===== src/rtl/subneg_mem_arbiter_if.sv =====
// subneg_mem_arbiter_if: CPU/host request ports and shared external SRAM bus of subneg_mem_arbiter
interface subneg_mem_arbiter_if;
  logic       cpu_req, cpu_we, cpu_done;
  logic [7:0] cpu_addr, cpu_wdata, cpu_rdata;
  logic       host_req, host_we, host_done;
  logic [7:0] host_addr, host_wdata, host_rdata;
  logic [7:0] bus_in, bus_out;
  logic       bus_oe, mem_latch_clk, mem_oe_n, mem_we_n, out_latch_clk, busy, owner;
  modport slave (
    input  cpu_req, cpu_we, cpu_addr, cpu_wdata, host_req, host_we, host_addr, host_wdata, bus_in,
    output cpu_done, cpu_rdata, host_done, host_rdata, bus_out, bus_oe, mem_latch_clk,
           mem_oe_n, mem_we_n, out_latch_clk, busy, owner
  );
  modport master (
    output cpu_req, cpu_we, cpu_addr, cpu_wdata, host_req, host_we, host_addr, host_wdata, bus_in,
    input  cpu_done, cpu_rdata, host_done, host_rdata, bus_out, bus_oe, mem_latch_clk,
           mem_oe_n, mem_we_n, out_latch_clk, busy, owner
  );
endinterface


===== src/rtl/subneg_mem_arbiter.sv =====
// subneg_mem_arbiter: CPU/host SRAM bus sequencer; SUBNEG_ARB_RR_EN selects round-robin ties, else host wins ties
module subneg_mem_arbiter (
  input logic clk,
  input logic rst_n,
  subneg_mem_arbiter_if.slave arb
);
  typedef enum logic [3:0] {IDLE, ADDR, LATCH, RD_OE, RD_SAMPLE, RD_DONE, WR_DATA, WR_STROBE, WR_END} state_t;
  state_t state, state_d;
  logic [7:0] addr_q, addr_d, wdata_q, wdata_d;
  logic we_q, we_d, owner_d, last_owner, grant_host, fin_d, wr_d;
`ifdef SUBNEG_ARB_RR_EN
  assign grant_host = arb.host_req & (~arb.cpu_req | ~last_owner);
`else
  assign grant_host = arb.host_req | (arb.host_req & last_owner);
`endif
  assign fin_d = state_d inside {RD_DONE, WR_END};
  assign wr_d = state_d inside {WR_DATA, WR_STROBE, WR_END};
  always_comb begin
    state_d = state;
    addr_d = addr_q;
    wdata_d = wdata_q;
    we_d = we_q;
    owner_d = arb.owner;
    case (state)
      IDLE: if (arb.cpu_req || arb.host_req) begin
        state_d = ADDR;
        owner_d = grant_host;
        addr_d = grant_host ? arb.host_addr : arb.cpu_addr;
        wdata_d = grant_host ? arb.host_wdata : arb.cpu_wdata;
        we_d = grant_host ? arb.host_we : arb.cpu_we;
      end
      ADDR: state_d = LATCH;
      LATCH: state_d = we_q ? WR_DATA : RD_OE;
      RD_OE: state_d = RD_SAMPLE;
      RD_SAMPLE: state_d = RD_DONE;
      WR_DATA: state_d = WR_STROBE;
      WR_STROBE: state_d = WR_END;
      default: state_d = IDLE;
    endcase
  end
  always_ff @(posedge clk or negedge rst_n) begin
    if (!rst_n) begin
      state <= IDLE;
      addr_q <= 8'h00;
      wdata_q <= 8'h00;
      we_q <= 1'b0;
      last_owner <= 1'b1;
      arb.bus_out <= 8'h00;
      arb.bus_oe <= 1'b0;
      arb.mem_latch_clk <= 1'b0;
      arb.mem_oe_n <= 1'b1;
      arb.mem_we_n <= 1'b1;
      arb.out_latch_clk <= 1'b0;
      arb.cpu_done <= 1'b0;
      arb.host_done <= 1'b0;
      arb.cpu_rdata <= 8'h00;
      arb.host_rdata <= 8'h00;
      arb.busy <= 1'b0;
      arb.owner <= 1'b0;
    end else begin
      state <= state_d;
      addr_q <= addr_d;
      wdata_q <= wdata_d;
      we_q <= we_d;
      arb.bus_out <= state_d == IDLE ? 8'h00 : wr_d ? wdata_d : addr_d;
      arb.bus_oe <= state_d inside {ADDR, LATCH, WR_DATA, WR_STROBE, WR_END};
      arb.mem_latch_clk <= state_d inside {LATCH, RD_OE, RD_SAMPLE, WR_DATA, WR_STROBE};
      arb.mem_oe_n <= !(state_d inside {RD_OE, RD_SAMPLE});
      arb.mem_we_n <= !(state_d == WR_STROBE && addr_d != 8'hFF);
      arb.out_latch_clk <= state_d == WR_STROBE && addr_d == 8'hFF;
      arb.cpu_done <= fin_d && !owner_d;
      arb.host_done <= fin_d && owner_d;
      arb.busy <= state_d != IDLE;
      arb.owner <= owner_d;
      if (state == RD_SAMPLE && !arb.owner) arb.cpu_rdata <= arb.bus_in;
      if (state == RD_SAMPLE && arb.owner) arb.host_rdata <= arb.bus_in;
      if (state == RD_DONE || state == WR_END) last_owner <= arb.owner;
    end
  end
endmodule


===== src/flat_wrapper.sv =====
// flat-port wrapper written by rule: the top's interface ports become plain ports
module subneg_mem_arbiter_flat 
  (clk, rst_n, arb_cpu_req, arb_cpu_we, arb_cpu_addr, arb_cpu_wdata, arb_host_req, arb_host_we, arb_host_addr, arb_host_wdata, arb_bus_in, arb_cpu_done, arb_cpu_rdata, arb_host_done, arb_host_rdata, arb_bus_out, arb_bus_oe, arb_mem_latch_clk, arb_mem_oe_n, arb_mem_we_n, arb_out_latch_clk, arb_busy, arb_owner);
  subneg_mem_arbiter_if arb_i ();
  input logic clk;
  input logic rst_n;
  input wire logic [$bits(arb_i.cpu_req)-1:0] arb_cpu_req;
  input wire logic [$bits(arb_i.cpu_we)-1:0] arb_cpu_we;
  input wire logic [$bits(arb_i.cpu_addr)-1:0] arb_cpu_addr;
  input wire logic [$bits(arb_i.cpu_wdata)-1:0] arb_cpu_wdata;
  input wire logic [$bits(arb_i.host_req)-1:0] arb_host_req;
  input wire logic [$bits(arb_i.host_we)-1:0] arb_host_we;
  input wire logic [$bits(arb_i.host_addr)-1:0] arb_host_addr;
  input wire logic [$bits(arb_i.host_wdata)-1:0] arb_host_wdata;
  input wire logic [$bits(arb_i.bus_in)-1:0] arb_bus_in;
  output wire logic [$bits(arb_i.cpu_done)-1:0] arb_cpu_done;
  output wire logic [$bits(arb_i.cpu_rdata)-1:0] arb_cpu_rdata;
  output wire logic [$bits(arb_i.host_done)-1:0] arb_host_done;
  output wire logic [$bits(arb_i.host_rdata)-1:0] arb_host_rdata;
  output wire logic [$bits(arb_i.bus_out)-1:0] arb_bus_out;
  output wire logic [$bits(arb_i.bus_oe)-1:0] arb_bus_oe;
  output wire logic [$bits(arb_i.mem_latch_clk)-1:0] arb_mem_latch_clk;
  output wire logic [$bits(arb_i.mem_oe_n)-1:0] arb_mem_oe_n;
  output wire logic [$bits(arb_i.mem_we_n)-1:0] arb_mem_we_n;
  output wire logic [$bits(arb_i.out_latch_clk)-1:0] arb_out_latch_clk;
  output wire logic [$bits(arb_i.busy)-1:0] arb_busy;
  output wire logic [$bits(arb_i.owner)-1:0] arb_owner;
  assign arb_i.cpu_req = arb_cpu_req;
  assign arb_i.cpu_we = arb_cpu_we;
  assign arb_i.cpu_addr = arb_cpu_addr;
  assign arb_i.cpu_wdata = arb_cpu_wdata;
  assign arb_i.host_req = arb_host_req;
  assign arb_i.host_we = arb_host_we;
  assign arb_i.host_addr = arb_host_addr;
  assign arb_i.host_wdata = arb_host_wdata;
  assign arb_i.bus_in = arb_bus_in;
  assign arb_cpu_done = arb_i.cpu_done;
  assign arb_cpu_rdata = arb_i.cpu_rdata;
  assign arb_host_done = arb_i.host_done;
  assign arb_host_rdata = arb_i.host_rdata;
  assign arb_bus_out = arb_i.bus_out;
  assign arb_bus_oe = arb_i.bus_oe;
  assign arb_mem_latch_clk = arb_i.mem_latch_clk;
  assign arb_mem_oe_n = arb_i.mem_oe_n;
  assign arb_mem_we_n = arb_i.mem_we_n;
  assign arb_out_latch_clk = arb_i.out_latch_clk;
  assign arb_busy = arb_i.busy;
  assign arb_owner = arb_i.owner;
  subneg_mem_arbiter u_core (.clk(clk), .rst_n(rst_n), .arb(arb_i));
endmodule

===== config.mk =====
export PLATFORM = asap7
export DESIGN_NAME = subneg_mem_arbiter_flat
export DESIGN_NICKNAME = d
export VERILOG_FILES = /design/src/rtl/subneg_mem_arbiter_if.sv /design/src/rtl/subneg_mem_arbiter.sv /design/src/flat_wrapper.sv
export SDC_FILE = /design/constraint.sdc
export NUM_CORES = 1
export LEC_CHECK = 0
export BUFFER_PORTS_ARGS = -buffer_cell BUFx2_ASAP7_75t_R
export CAP_MARGIN = 10
export CORE_MARGIN = 2
export CORE_UTILIZATION = 49
export CORNER = WC
export DETAILED_ROUTE_END_ITERATION = 10
export PLACE_DENSITY = 0.76
export SYNTH_ARGS = -nofsm -noshare
export SYNTH_HDL_FRONTEND = slang
export SYNTH_SLANG_ARGS = --single-unit

===== constraint.sdc =====
# times in ps, capacitances in fF
create_clock -name clk -period 453 [get_ports clk]
set_input_delay 22.65 -clock clk [delete_from_list [all_inputs] [get_ports clk]]
set_output_delay 22.65 -clock clk [all_outputs]
set_load 1 [all_outputs]

# Yosys cells after proc, flatten, opt, wreduce, memory -nomap -nowiden
# Index checks and enable logic that the tools add are counted.
classes:
  n_addsub: 0
  mul: 0
  div_mod_pow: 0
  magnitude_cmp: 0
  n_eq_ne: 18
  shift: 0
  n_mux: 14
  bitwise_logic: 2
  reduce_logical: 21
op_table:
  columns: ["cell", "count"]
  rows:
  - ["$mux W8", 8]
  - ["$eq A4 B3 Y1 const B", 8]
  - ["$pmux W4 S7", 1]
  - ["$eq A4 B2 Y1 const B", 4]
  - ["$reduce_bool A5 Y1", 2]
  - ["$eq A4 B1 Y1 const B", 2]
  - ["$eq A4 B4 Y1 const B", 2]
  - ["$eq A8 B8 Y1 const B", 1]
  - ["$logic_not A4 Y1", 2]
  - ["$ne A8 B8 Y1 const B", 1]
  - ["$logic_and A1 B1 Y1", 6]
  - ["$logic_not A1 Y1", 4]
  - ["$mux W4", 1]
  - ["$reduce_bool A2 Y1", 2]
  - ["$reduce_bool A4 Y1", 1]
  - ["$mux W1", 3]
  - ["$mux W3", 1]
  - ["$reduce_bool A3 Y1", 1]
  - ["$logic_or A1 B1 Y1", 2]
  - ["$reduce_and A2 Y1", 1]
  - ["$and A1 B1 Y1", 1]
  - ["$or A1 B1 Y1", 1]
word_totals:
  regBits: 55
  latchBits: 0
  ramBits: 0
  mem_bits_ro: 0
  input_bits: 46
  output_inout_bits: 33
  elab_cells: 72
  mem_count: 0

# Logic depth before layout (Yosys ltp)
# Gate-level depths: netlist of the first run.
depth:
  ltp_word: 8
  mapped_depth: 8
  ltp_nobuf: 5

# Worst setup path after synthesis of the first run
# No wires, ideal clock.
synth_path:
  kind: "flip-flop to flip-flop"
  start: "register u_core.state[1]"
  end: "register u_core.arb.bus_out[0] (netlist name)"
  setup_time_ps: 38.4
  arrival_time_ps: 400.4
  slack_ps: 14.2
  path_stages_with_launch: 9
  path_buffers: 3
  synth_period_minus_slack_ps: 438.8
  path_cell_list: "DFFASRHQNx1 > BUFx6f > AND4x1 > BUFx3 > AND2x2 > BUFx2 > OA211x2 > OR3x1 > AOI21x1"
synth_via:
  elab_chain_cells: 6
  word_cells_on_any_way: 18
  classes_between: "eq/ne: 9; mux: 6; reduce/logical: 3"
synth_lines:
  columns: ["item", "line_no", "rtl"]
  rows:
  - ["from (decl)", "subneg_mem_arbiter.sv:8", "state_t state, state_d;"]
  - ["from (signal assigned)", "subneg_mem_arbiter.sv:61", "state <= state_d;"]
  - ["$eq A4 B3 Y1, or another cell as far along", "subneg_mem_arbiter.sv:24", "case (state)"]
  - ["$pmux W4 S7", "subneg_mem_arbiter.sv:24", null]
  - ["$eq A4 B3 Y1 / $eq A4 B4 Y1 (equally long branches)", "subneg_mem_arbiter.sv:17", "assign wr_d = state_d inside {WR_DATA, WR_STROBE, WR_END};"]
  - ["$reduce_bool A3 Y1", "subneg_mem_arbiter.sv:17", null]
  - ["$mux W8", "subneg_mem_arbiter.sv:65", "arb.bus_out <= state_d == IDLE ? 8'h00 : wr_d ? wdata_d : addr_d;"]
  - ["$mux W8 *", "subneg_mem_arbiter.sv:65", null]
# Every way passes the cells marked *; elsewhere a longest branch is shown, timed or not.
# A chain may end at the register's enable or synchronous reset.

# Final worst setup path of the first run
layout_path:
  start: "register u_core.state[3]"
  end: "register u_core.arb.out_latch_clk (netlist name)"
layout_via:
  elab_chain_cells: 4
  word_cells_on_any_way: 13
  classes_between: "eq/ne: 8; mux: 3; reduce/logical: 2"
layout_lines:
  columns: ["item", "line_no", "rtl"]
  rows:
  - ["$eq A4 B3 Y1, or another cell as far along", "subneg_mem_arbiter.sv:24", null]
  - ["$pmux W4 S7 / $mux W8 (equally long branches)", "subneg_mem_arbiter.sv:24", null]
  - ["$eq A4 B3 Y1 / $eq A8 B8 Y1 (equally long branches)", "subneg_mem_arbiter.sv:70", "arb.out_latch_clk <= state_d == WR_STROBE && addr_d == 8'hFF;"]
  - ["$logic_and A1 B1 Y1 *", "subneg_mem_arbiter.sv:70", null]
# Marked as above.

==> impl_metrics.csv, run 1 <==
group,metric,value,unit
place,io_buffers,78,
grt,grt_max_degree,40,
floorplan,rows,33,
timing,setup_viol,0,
timing,final.setup_skew,10.2,ps
critical_path,end_kind,"register",
floorplan,io-pin-count,79,
critical_path,rr_startpoint,"u_core.state[3]$_DFF_PN0_",
detailed_routing,route.vias.total,3265,
clocking,cts_buffers,5,
detailed_routing,drtIter0Drc,113,
grt,grt_pass1_wl,1510,um
critical_path,crit_buf_inv,0,
synth,avgSynthCellArea,0.139,sq um
floorplan,die_w,13.2,um
detailed_routing,drt-pass1-iter-count,4,
timing,slew_viol_final,0,
synth,synth-seq-cells,54,
critical_path,reg2reg_depth,5,
timing,fin_setup_tns,0,ps
job,max_cap_violations,0,
min_path,holdCritPathClass,"input port to asynchronous set/reset pin",
place,dp.cells,484,
synth,synth_cells,295,
clocking,cts-root-buf,"BUFx2",
synth,ys_top_cells_by_area,"DFFASRHQNx1 50%, NAND2x1 7.4%, INVx1 6.2%, OA211x2 5.4%, AOI21x1 4.8%",
clocking,cts_tree,"built",
critical_path,required,524,ps
critical_path,critical-path-slowest-cell,"DFFASRHQNx1",
power,power_density,10800,nW/um^2
critical_path,critPathArrivalTime,508,ps
timing,hold_slack,1.12,ps
grt,grt_usage,6.53,%
grt,grt_pass1_vias,3038,
grt,grt-ovfl-total,0,
clocking,cts_setup_buffers,0,
power,p_leak,522,nW
timing,fmax,2290,MHz
critical_path,r2r_end,"u_core.arb.out_latch_clk$_DFF_PN0_",
critical_path,path_common_cell,"OA211x2",
critical_path,reg2reg_slack,16,ps
critical_path,worstPathMaxFanout,17,
detailed_routing,vias_per_cell,5.84,
critical_path,critPathTopFamily,"simple AND/OR/NAND/NOR gates",
synth,synth_top_cell_area_share,49.8,%
synth,yosys_warnings,1,
floorplan,start_util,50.9,%
timing,worst_pin_slew,129,ps
clocking,cts_htree_levels,2,
power,peakVddDrop,3.64,mV
synth,synth_most_common_cell,"INVx1",
floorplan,dieArea,173,sq um
place,gp_congestion,0.557,
place,place_hpwl,683,um
detailed_routing,drc_errors,0,
detailed_routing,wire_per_inst,1.69,um
timing,min_period,437,ps
timing,finalCritPeriodShare,96.5,%
timing,hold_violations,0,
finish,layout-drive-gt1-share,45.4,%
finish,finalNonFillerCells,559,
critical_path,cpPeakStageDelay,104,ps
critical_path,path_class,"register to register",
synth,synth_ff_type,"DFFASRHQNx1",
timing,rsz0062_at_grt,"false",
place,postPlaceCellArea,50.4,sq um
timing,slew_headroom,59.6,%
detailed_routing,wl,944,um
critical_path,crit_chain,"AND4x1 > AND2x2 > OA211x2 > OA211x2 > AND5x1",
clocking,clock_tree.buffer_depth,2,
finish,fin_area,56.1,sq um
finish,diodes,0,
clocking,clock_latency,90,ps
synth,syn_area,41.1,sq um
floorplan,die_y,13.2,um
floorplan,core_area,80.8,sq um
finish,layout.nets,538,
finish,syn_to_final_growth,36.4,%
synth,async_flop_share,100,%
detailed_routing,antenna_left,0,
synth,yosysSeqAreaShare,49.8,%
clocking,clk_pin_slew,77,ps
synth,synth_commonest_cells,"58 x INVx1, 54 x DFFASRHQNx1, 35 x NAND2x1, 19 x OA211x2, 19 x OA21x2",
synth,synth_top_area_cell,"DFFASRHQNx1",
synth,yosysUniqueCellTypes,24,
outcome,outcome,"finished, final reports clean",
critical_path,crit_path_start_kind,"register",
clocking,cts.sinks,54,
==> placed cells by master (no fill, tap or decap), types with 2 or more instances in the layout <==
master and count:
AND2x2 17, AND3x1 4, AND4x1 2, AND5x1 2
AO21x1 12, AO221x1 7, AOI211x1 2, AOI21x1 17
BUFx2 156, BUFx3 3, BUFx6f 2, DFFASRHQNx1 54
INVx1 57, NAND2x1 35, NOR2x1 9, OA211x2 19
OA21x2 19, OR3x1 9, OR4x1 4, TIEHIx1 54
==> repair_timing <==
action | CTS | global route
endpoints found under the setup margin | 0 | 0
hold buffers | 58 | 9
endpoints found under the hold margin | 76 | 12
==> flip-flops by register name (all words and copies together) (netlist names) <==
name,flops
u_core.state,4
u_core.arb.out_latch_clk,1
u_core.arb.host_done,1
u_core.arb.cpu_rdata,8
u_core.addr_q,8
u_core.wdata_q,8
u_core.arb.mem_oe_n,1
u_core.arb.busy,1
u_core.arb.cpu_done,1
u_core.arb.mem_we_n,1
u_core.arb.bus_oe,1
u_core.arb.owner,1
u_core.arb.bus_out,8
u_core.arb.mem_latch_clk,1
u_core.arb.host_rdata,8
u_core.we_q,1
==> how the worst max path moves through the flow <==
stage	depth (start not counted)	endpoint	start
detailed placement	6	u_core.arb.mem_we_n$_DFF_PN1_	u_core.state[1]$_DFF_PN0_
CTS	5	u_core.arb.out_latch_clk$_DFF_PN0_	u_core.state[1]$_DFF_PN0_
finish	5	u_core.arb.out_latch_clk$_DFF_PN0_	u_core.state[3]$_DFF_PN0_
floorplan	8	u_core.arb.bus_out[0]$_DFF_PN0_	u_core.state[1]$_DFF_PN0_
global route	5	u_core.arb.out_latch_clk$_DFF_PN0_	u_core.state[3]$_DFF_PN0_
global placement	5	u_core.arb.out_latch_clk$_DFF_PN0_	u_core.state[3]$_DFF_PN0_
==> tightest hold or removal path, stage by stage <==
cell	delay [ps]
BUFx2	19
BUFx2	23
BUFx2	23
BUFx3	26
BUFx2	35
==> layer usage <==
| layer | wire (um) | share of wire, % | track usage, % |
|---|---|---|---|
| M2 | 341 | 36 | 13.9 |
| M3 | 449 | 48 | 12.9 |
| M4 | 103 | 11 | 2.81 |
| M5 | 50 | 5.3 | 2.30 |
| M6 | 0 | 0 | 0 |
| M7 | 0 | 0 | 0 |
==> through the flow <==
stage          setup WS (ps)  util (%)  power, mW
6_report                15.8      69.4      0.605
5_1_grt                 2.02      69.4      0.632
4_1_cts                 16.7      68.6      0.605
3_5_place_dp            22.4      62.4      0.538
3_3_place_gp            30.7      62.4      0.534
2_1_floorplan           14.2         -      0.476
==> layout make-up <==
class                      count  area, sq um
timing repair buffer         157         11.7
sequential                    54         20.5
clock buffer                   6        0.539
tap                           66         1.92
clock inverter                 2        0.204
fill                         441         24.7
multi-input combinational    162         16.4
inverter                      58         2.55
tie                           54         2.36
==> power breakdown <==
part           switching, mW  internal [mW]  leakage [nW]
Sequential            0.0291          0.195           137
Clock                 0.0366         0.0173          11.6
Combinational          0.157          0.170           373
==> cells by family after synthesis <==
group | after synthesis | share of synthesized area [%]
AO/OA/AOI/OAI | 77 | 21.1
XOR/XNOR | 1 | 0.390
buffers and inverters | 78 | 10.3
flip-flops | 54 | 49.8
other | 1 | 0.106
AND/OR/NAND/NOR | 84 | 18.4
No activity file was read; power rests on OpenSTA's default activity.
==> run 2, diff against run 1 <==
--- a/config.mk
+++ b/config.mk
@@ -8,10 +8,12 @@
 export BUFFER_PORTS_ARGS = -buffer_cell BUFx2_ASAP7_75t_R
 export CAP_MARGIN = 10
 export CORE_MARGIN = 2
-export CORE_UTILIZATION = 49
+export CORE_UTILIZATION = 54
 export CORNER = WC
+export CTS_BUF_LIST = BUFx16f_ASAP7_75t_R
 export DETAILED_ROUTE_END_ITERATION = 10
-export PLACE_DENSITY = 0.76
+export HOLD_SLACK_MARGIN = 5.0
+export PLACE_DENSITY = 0.79
 export SYNTH_ARGS = -nofsm -noshare
 export SYNTH_HDL_FRONTEND = slang
 export SYNTH_SLANG_ARGS = --single-unit
==> constraint.sdc (replaced) <==
# times in ps, capacitances in fF
create_clock -name clk -period 450 [get_ports clk]
set_input_delay 22.5 -clock clk [delete_from_list [all_inputs] [get_ports clk]]
set_output_delay 22.5 -clock clk [all_outputs]
set_load 1 [all_outputs]
==> run 2 against run 1 <==
Net effect: total power up 6.1%; clock skew down 5.8 ps; worst hold slack better by 3.0 ps; critical path depth up 2; register-to-register slack about the same; cell count down 11%; sequential share of layout area up 2.3 points; flip-flop and latch count unchanged; critical endpoint is now u_core.arb.bus_out[2]$_DFF_PN0_; largest cell class unchanged; largest power group unchanged.
==> impl_metrics.csv, run 2 (synthesis gave the netlist of run 1 again) <==
group,metric,value,unit
clocking,cts.sinks,54,
floorplan,die_y,12.7,um
place,io_buffers,78,
power,power_density,12200,nW/um^2
critical_path,r2r_end,"u_core.arb.bus_out[2]$_DFF_PN0_",
critical_path,cp-startpoint,"u_core.state[3]$_DFF_PN0_",
detailed_routing,dr_wl_m4,95,um
grt,grt_pass1_vias,2754,
timing,fin_setup_tns,0,ps
finish,final_cell_mix,"91 x BUFx2, 57 x INVx1, 54 x DFFASRHQNx1, 54 x TIEHIx1, 35 x NAND2x1",
place,postPlaceCellArea,50.4,sq um
grt,grt_max_degree,31,
critical_path,worstPathMaxFanout,23,
power,peakVddDrop,3.94,mV
detailed_routing,wire_per_inst,1.66,um
detailed_routing,vias_per_cell,5.96,
critical_path,crit_buf_inv,3,
critical_path,reg2reg_slack,16,ps
finish,layout-drive-gt1-share,38.0,%
timing,fmax,2300,MHz
clocking,cts_htree_levels,2,
finish,layout.nets,479,
critical_path,cpPeakStageDelay,85,ps
clocking,clk_pin_slew,18,ps
power,p_leak,482,nW
place,gp_congestion,0.537,
clocking,clock_latency,57,ps
detailed_routing,route.vias.total,2955,
clocking,cts.repair.resized,0,
finish,final_common_cell,"BUFx2",
finish,syn_to_final_growth,28.4,%
critical_path,rr_startpoint,"u_core.state[3]$_DFF_PN0_",
critical_path,cp.depth,7,
timing,setup_viol,0,
detailed_routing,dr_wl_m3,389,um
timing,slew_headroom,36.2,%
floorplan,io-pin-count,79,
critical_path,required,475,ps
grt,use_m2,13.3,%
detailed_routing,drtIter0Drc,66,
job,max_cap_violations,0,
critical_path,path_class,"register to register",
timing,final.setup_skew,4.41,ps
clocking,clock_tree.buffer_depth,2,
clocking,cts-root-buf,"BUFx16f",
outcome,outcome,"finished, final reports clean",
floorplan,start_util,56.9,%
clocking,cts_buffers,5,
timing,rsz0062_at_grt,"false",
timing,worst_pin_slew,204,ps
critical_path,crit_chain,"AND4x1 > BUFx6f > NAND2x2 > BUFx5 > AND2x2 > INVx1 > OA21x2",
critical_path,crit_path_start_kind,"register",
grt,grt-ovfl-total,0,
floorplan,core_area,72.3,sq um
critical_path,end_kind,"register",
critical_path,critPathCapture,"u_core.arb.bus_out[2]$_DFF_PN0_",
timing,min_period,434,ps
place,place_hpwl,664,um
timing,slew_viol_final,0,
clocking,cts_tree,"built",
critical_path,reg2reg_depth,7,
min_path,holdCritPathClass,"input port to asynchronous set/reset pin",
grt,grt_pass1_wl,1350,um
timing,finalCritPeriodShare,96.5,%
detailed_routing,wl_m2,296,um
floorplan,dieArea,162,sq um
detailed_routing,antenna_left,0,
critical_path,critPathTopFamily,"simple AND/OR/NAND/NOR gates",
grt,use_m4,2.86,%
grt,grtUsagem3,12.0,%
timing,hold_violations,0,
floorplan,die_w,12.7,um
floorplan,rows,31,
finish,diodes,0,
critical_path,critical-path-slowest-cell,"DFFASRHQNx1",
detailed_routing,drc_errors,0,
detailed_routing,wl,825,um
grt,grt_usage,6.20,%
detailed_routing,drt-pass1-iter-count,4,
finish,n_fill_cell,407,
finish,fin_area,52.8,sq um
critical_path,critPathArrivalTime,459,ps
power,finalPower,0.642,mW
grt,top_usage_layer,"M2",
[run 2: how the worst min path moves through the flow]
stage                                                      end  slack (ps)  cells after the start
final                              u_core.wdata_q[1]$_DFF_PN0_           4                      1
after global routing               u_core.wdata_q[1]$_DFF_PN0_           8                      1
after CTS                          u_core.wdata_q[1]$_DFF_PN0_           8                      1
after detailed placement  u_core.arb.host_rdata[5]$_DFFE_PN0P_          65                      2
after global placement    u_core.arb.host_rdata[6]$_DFFE_PN0P_          65                      2
after floorplan                  u_core.arb.mem_oe_n$_DFF_PN1_         -20                      0
[run 2: power breakdown]
part / switching, mW / leakage [nW] / total [mW] / internal (mW)
registers: 0.0288 / 137 / 0.227 / 0.198
clock network: 0.0404 / 38.5 / 0.102 / 0.0620
logic: 0.152 / 307 / 0.313 / 0.161
[run 2: worst reg2reg max path, stage by stage (launching register included)]
cell	delay [ps]
DFFASRHQNx1	85
AND4x1	70
BUFx6f	40
NAND2x2	17
BUFx5	57
AND2x2	68
INVx1	30
OA21x2	36
[run 2: area by class of cell]
class                           count  area, sq um  area share [%]
Clock inverter                      3        0.219           0.414
Timing Repair Buffer               98         7.42            14.0
Inverter                           58         2.55            4.83
Tap cell                           62         1.81            3.42
Tie cell                           54         2.36            4.47
Clock buffer                        5         1.60            3.04
Multi-Input combinational cell    162         16.4            31.0
Sequential cell                    54         20.5            38.8
[run 2: layer usage]
metal / up-vias / part of all wire, %
M1: 1172 / -
M2: 1554 / 36
M3: 182 / 47
M4: 47 / 12
M5: 0 / 5.3
M6: 0 / 0
M7: - / 0
[run 2: stage by stage]
stage / worst slack (ps) / hold WS (ps) / std cells / util (%)
finish: 15.6 / 4.11 / 496 / 73.0
global placement: 28.1 / 64.8 / 480 / 69.7
global route: 3.55 / 7.51 / 496 / 73.0
CTS: 17.5 / 7.53 / 496 / 73.0
detailed placement: 21.8 / 65.0 / 480 / 69.7
floorplan: 11.2 / -20.3 / 348 / -
[run 2: what timing repair did]
| action | 4_1_cts | 5_1_grt |
|---|---|---|
| endpoints found under the hold margin | 16 | 0 |
| setup endpoints to repair | 0 | 0 |
| hold buffers | 8 | 0 |
| setup buffers | 0 | 0 |
==> run 3, diff against run 2 <==
--- a/config.mk
+++ b/config.mk
@@ -13,7 +13,9 @@
 export CTS_BUF_LIST = BUFx16f_ASAP7_75t_R
 export DETAILED_ROUTE_END_ITERATION = 10
 export HOLD_SLACK_MARGIN = 5.0
+export MAX_ROUTING_LAYER = M5
 export PLACE_DENSITY = 0.79
+export SLEW_MARGIN = 15
 export SYNTH_ARGS = -nofsm -noshare
 export SYNTH_HDL_FRONTEND = slang
 export SYNTH_SLANG_ARGS = --single-unit
==> run 3 against run 2 <==
Net effect: first-iteration DRC count up 4.5%; sequential power hardly changed; clock power about the same; register-to-register slack barely moved; wire length rose by 2.1%; utilization hardly changed; cell area is essentially flat; clock skew is 0.21 ps higher; critical path type unchanged; critical endpoint unchanged.
==> impl_metrics.csv, run 3 (synthesis gave the netlist of run 1 again) <==
group,metric,value,unit
grt,grt-ovfl-total,0,
timing,slew_headroom,37.1,%
finish,syn_to_final_growth,28.5,%
power,internal_power,0.421,mW
timing,final.setup_skew,4.61,ps
finish,layout.nets,479,
detailed_routing,antenna_left,0,
grt,grt_pass1_wl,1350,um
power,comb_power_share,48.5,%
floorplan,start_util,56.9,%
finish,diodes,0,
place,gp_congestion,0.573,
critical_path,critical-path-slowest-cell,"DFFASRHQNx1",
grt,grt_pass1_vias,2760,
timing,worst_pin_slew,201,ps
power,power_density,12200,nW/um^2
timing,fmax,2310,MHz
finish,final_cell_mix,"92 x BUFx2, 57 x INVx1, 54 x DFFASRHQNx1, 54 x TIEHIx1, 35 x NAND2x1",
critical_path,crit_chain,"AND4x1 > BUFx6f > NAND2x2 > BUFx5 > AND2x2 > INVx1 > OA21x2",
detailed_routing,drtIter0Drc,69,
timing,fin_setup_tns,0,ps
clocking,cts_tree,"built",
finish,finalNonFillerCells,496,
critical_path,crit_path_start_kind,"register",
grt,use_m2,13.4,%
min_path,holdCritPathClass,"input port to asynchronous set/reset pin",
power,peakVddDrop,3.85,mV
clocking,cts.sinks,54,
grt,grt_max_degree,31,
critical_path,end_kind,"register",
critical_path,required,475,ps
clocking,cts_setup_buffers,0,
power,p_switching,0.223,mW
power,seqPwrFrac,35.3,%
outcome,outcome,"finished, final reports clean",
power,swShare,34.7,%
power,p_leak,482,nW
clocking,cts-root-buf,"BUFx16f",
clocking,clock_latency,58,ps
timing,rsz0062_at_grt,"false",
finish,n_fill_cell,390,
finish,layout-drive-gt1-share,38.0,%
timing,hold_violations,0,
detailed_routing,route.vias.total,2948,
floorplan,rows,31,
job,max_cap_violations,0,
timing,setup_viol,0,
floorplan,dieArea,162,sq um
finish,final_common_cell,"BUFx2",
place,place_hpwl,681,um
detailed_routing,drt-pass1-iter-count,3,
floorplan,core_area,72.3,sq um
floorplan,die_w,12.7,um
place,dp.cells,480,
detailed_routing,wire_per_inst,1.70,um
critical_path,critPathArrivalTime,459,ps
clocking,clk_pin_slew,19,ps
floorplan,die_y,12.7,um
clocking,cts_htree_levels,2,
timing,slew_viol_final,0,
clocking,cts_buffers,5,
timing,min_period,434,ps
detailed_routing,vias_per_cell,5.94,
critical_path,path_class,"register to register",
power,clock_power_share,16.2,%
place,io_buffers,78,
detailed_routing,wl,842,um
grt,top_usage_layer,"M2",
timing,finalCritPeriodShare,96.4,%
finish,final_util,73.1,%
floorplan,io-pin-count,79,
critical_path,worstPathMaxFanout,23,
grt,grtUsagem3,12.4,%
clocking,clock_tree.buffer_depth,2,
grt,use_m4,2.89,%
critical_path,cpPeakStageDelay,87,ps
grt,grt_usage,8.30,%
detailed_routing,drc_errors,0,
power,finalPower,0.645,mW
run 3: cell count changes in the layout (fill, tap and decap cells not counted):
cell   change
INVx3      +1
INVx6      +1
INVx2      -1
BUFx3      -1
INVx5      -1
BUFx2      +1
run 3: metrics by stage:
step	setup WS (ps)	hold slack [ps]	area [sq um]
after global routing	5.57	7.30	52.8
after global placement	27.7	64.7	50.4
after CTS	18.7	6.86	52.8
after detailed placement	22.7	65.2	50.4
after floorplan	11.2	-20.3	43.4
final	16.3	2.93	52.8
run 3: final timing paths:
path	start	to	cells after the start	slack, ps
max in group asynchronous	rst_n	u_core.arb.owner$_DFF_PN0_	2	304
worst min register to register	u_core.wdata_q[2]$_DFF_PN0_	u_core.wdata_q[2]$_DFF_PN0_	1	88
min in group clk	arb_cpu_req	u_core.arb.owner$_DFF_PN0_	3	17
worst max register to register	u_core.state[1]$_DFF_PN0_	u_core.arb.bus_out[2]$_DFF_PN0_	7	16
worst max-delay path	u_core.state[1]$_DFF_PN0_	u_core.arb.bus_out[2]$_DFF_PN0_	7	16
worst min-delay path	rst_n	u_core.wdata_q[1]$_DFF_PN0_	1	3
run 3: layer usage:
| layer | routed length [um] | share of wire (%) |
|---|---|---|
| M2 | 304 | 36 |
| M3 | 400 | 48 |
| M4 | 89 | 11 |
| M5 | 47 | 5.6 |
| M6 | 0 | 0 |
| M7 | 0 | 0 |
run 3: layout make-up:
class	count	area, sq um	share of cell area, %
Sequential cell	54	20.5	38.7
Multi-Input combinational cell	162	16.4	31.0
Timing Repair Buffer	98	7.41	14.0
Inverter	58	2.55	4.83
Tie cell	54	2.36	4.47
Tap cell	62	1.81	3.42
Clock buffer	5	1.60	3.04
Clock inverter	3	0.248	0.469
run 3: power groups by stage:
stage	Combinational, mW	Sequential, mW	Clock, mW
floorplan	0.254	0.225	0
finish	0.313	0.227	0.104
detailed placement	0.312	0.229	0
global route	0.332	0.230	0.108
CTS	0.315	0.227	0.105
global placement	0.310	0.228	0
run 3: critical path, delay by kind of cell (launching register included):
family,cells,cell delay [ps]
and+or+nand+nor,3,152
buffers and inverters,3,123
AOI/OAI and AO/OA,1,35
DFF,1,87
run 3: timing repair:
| action | 4_1_cts | 5_1_grt |
|---|---|---|
| endpoints found under the hold margin | 16 | 0 |
| resized for setup | 0 | 0 |
| hold buffers | 8 | 0 |
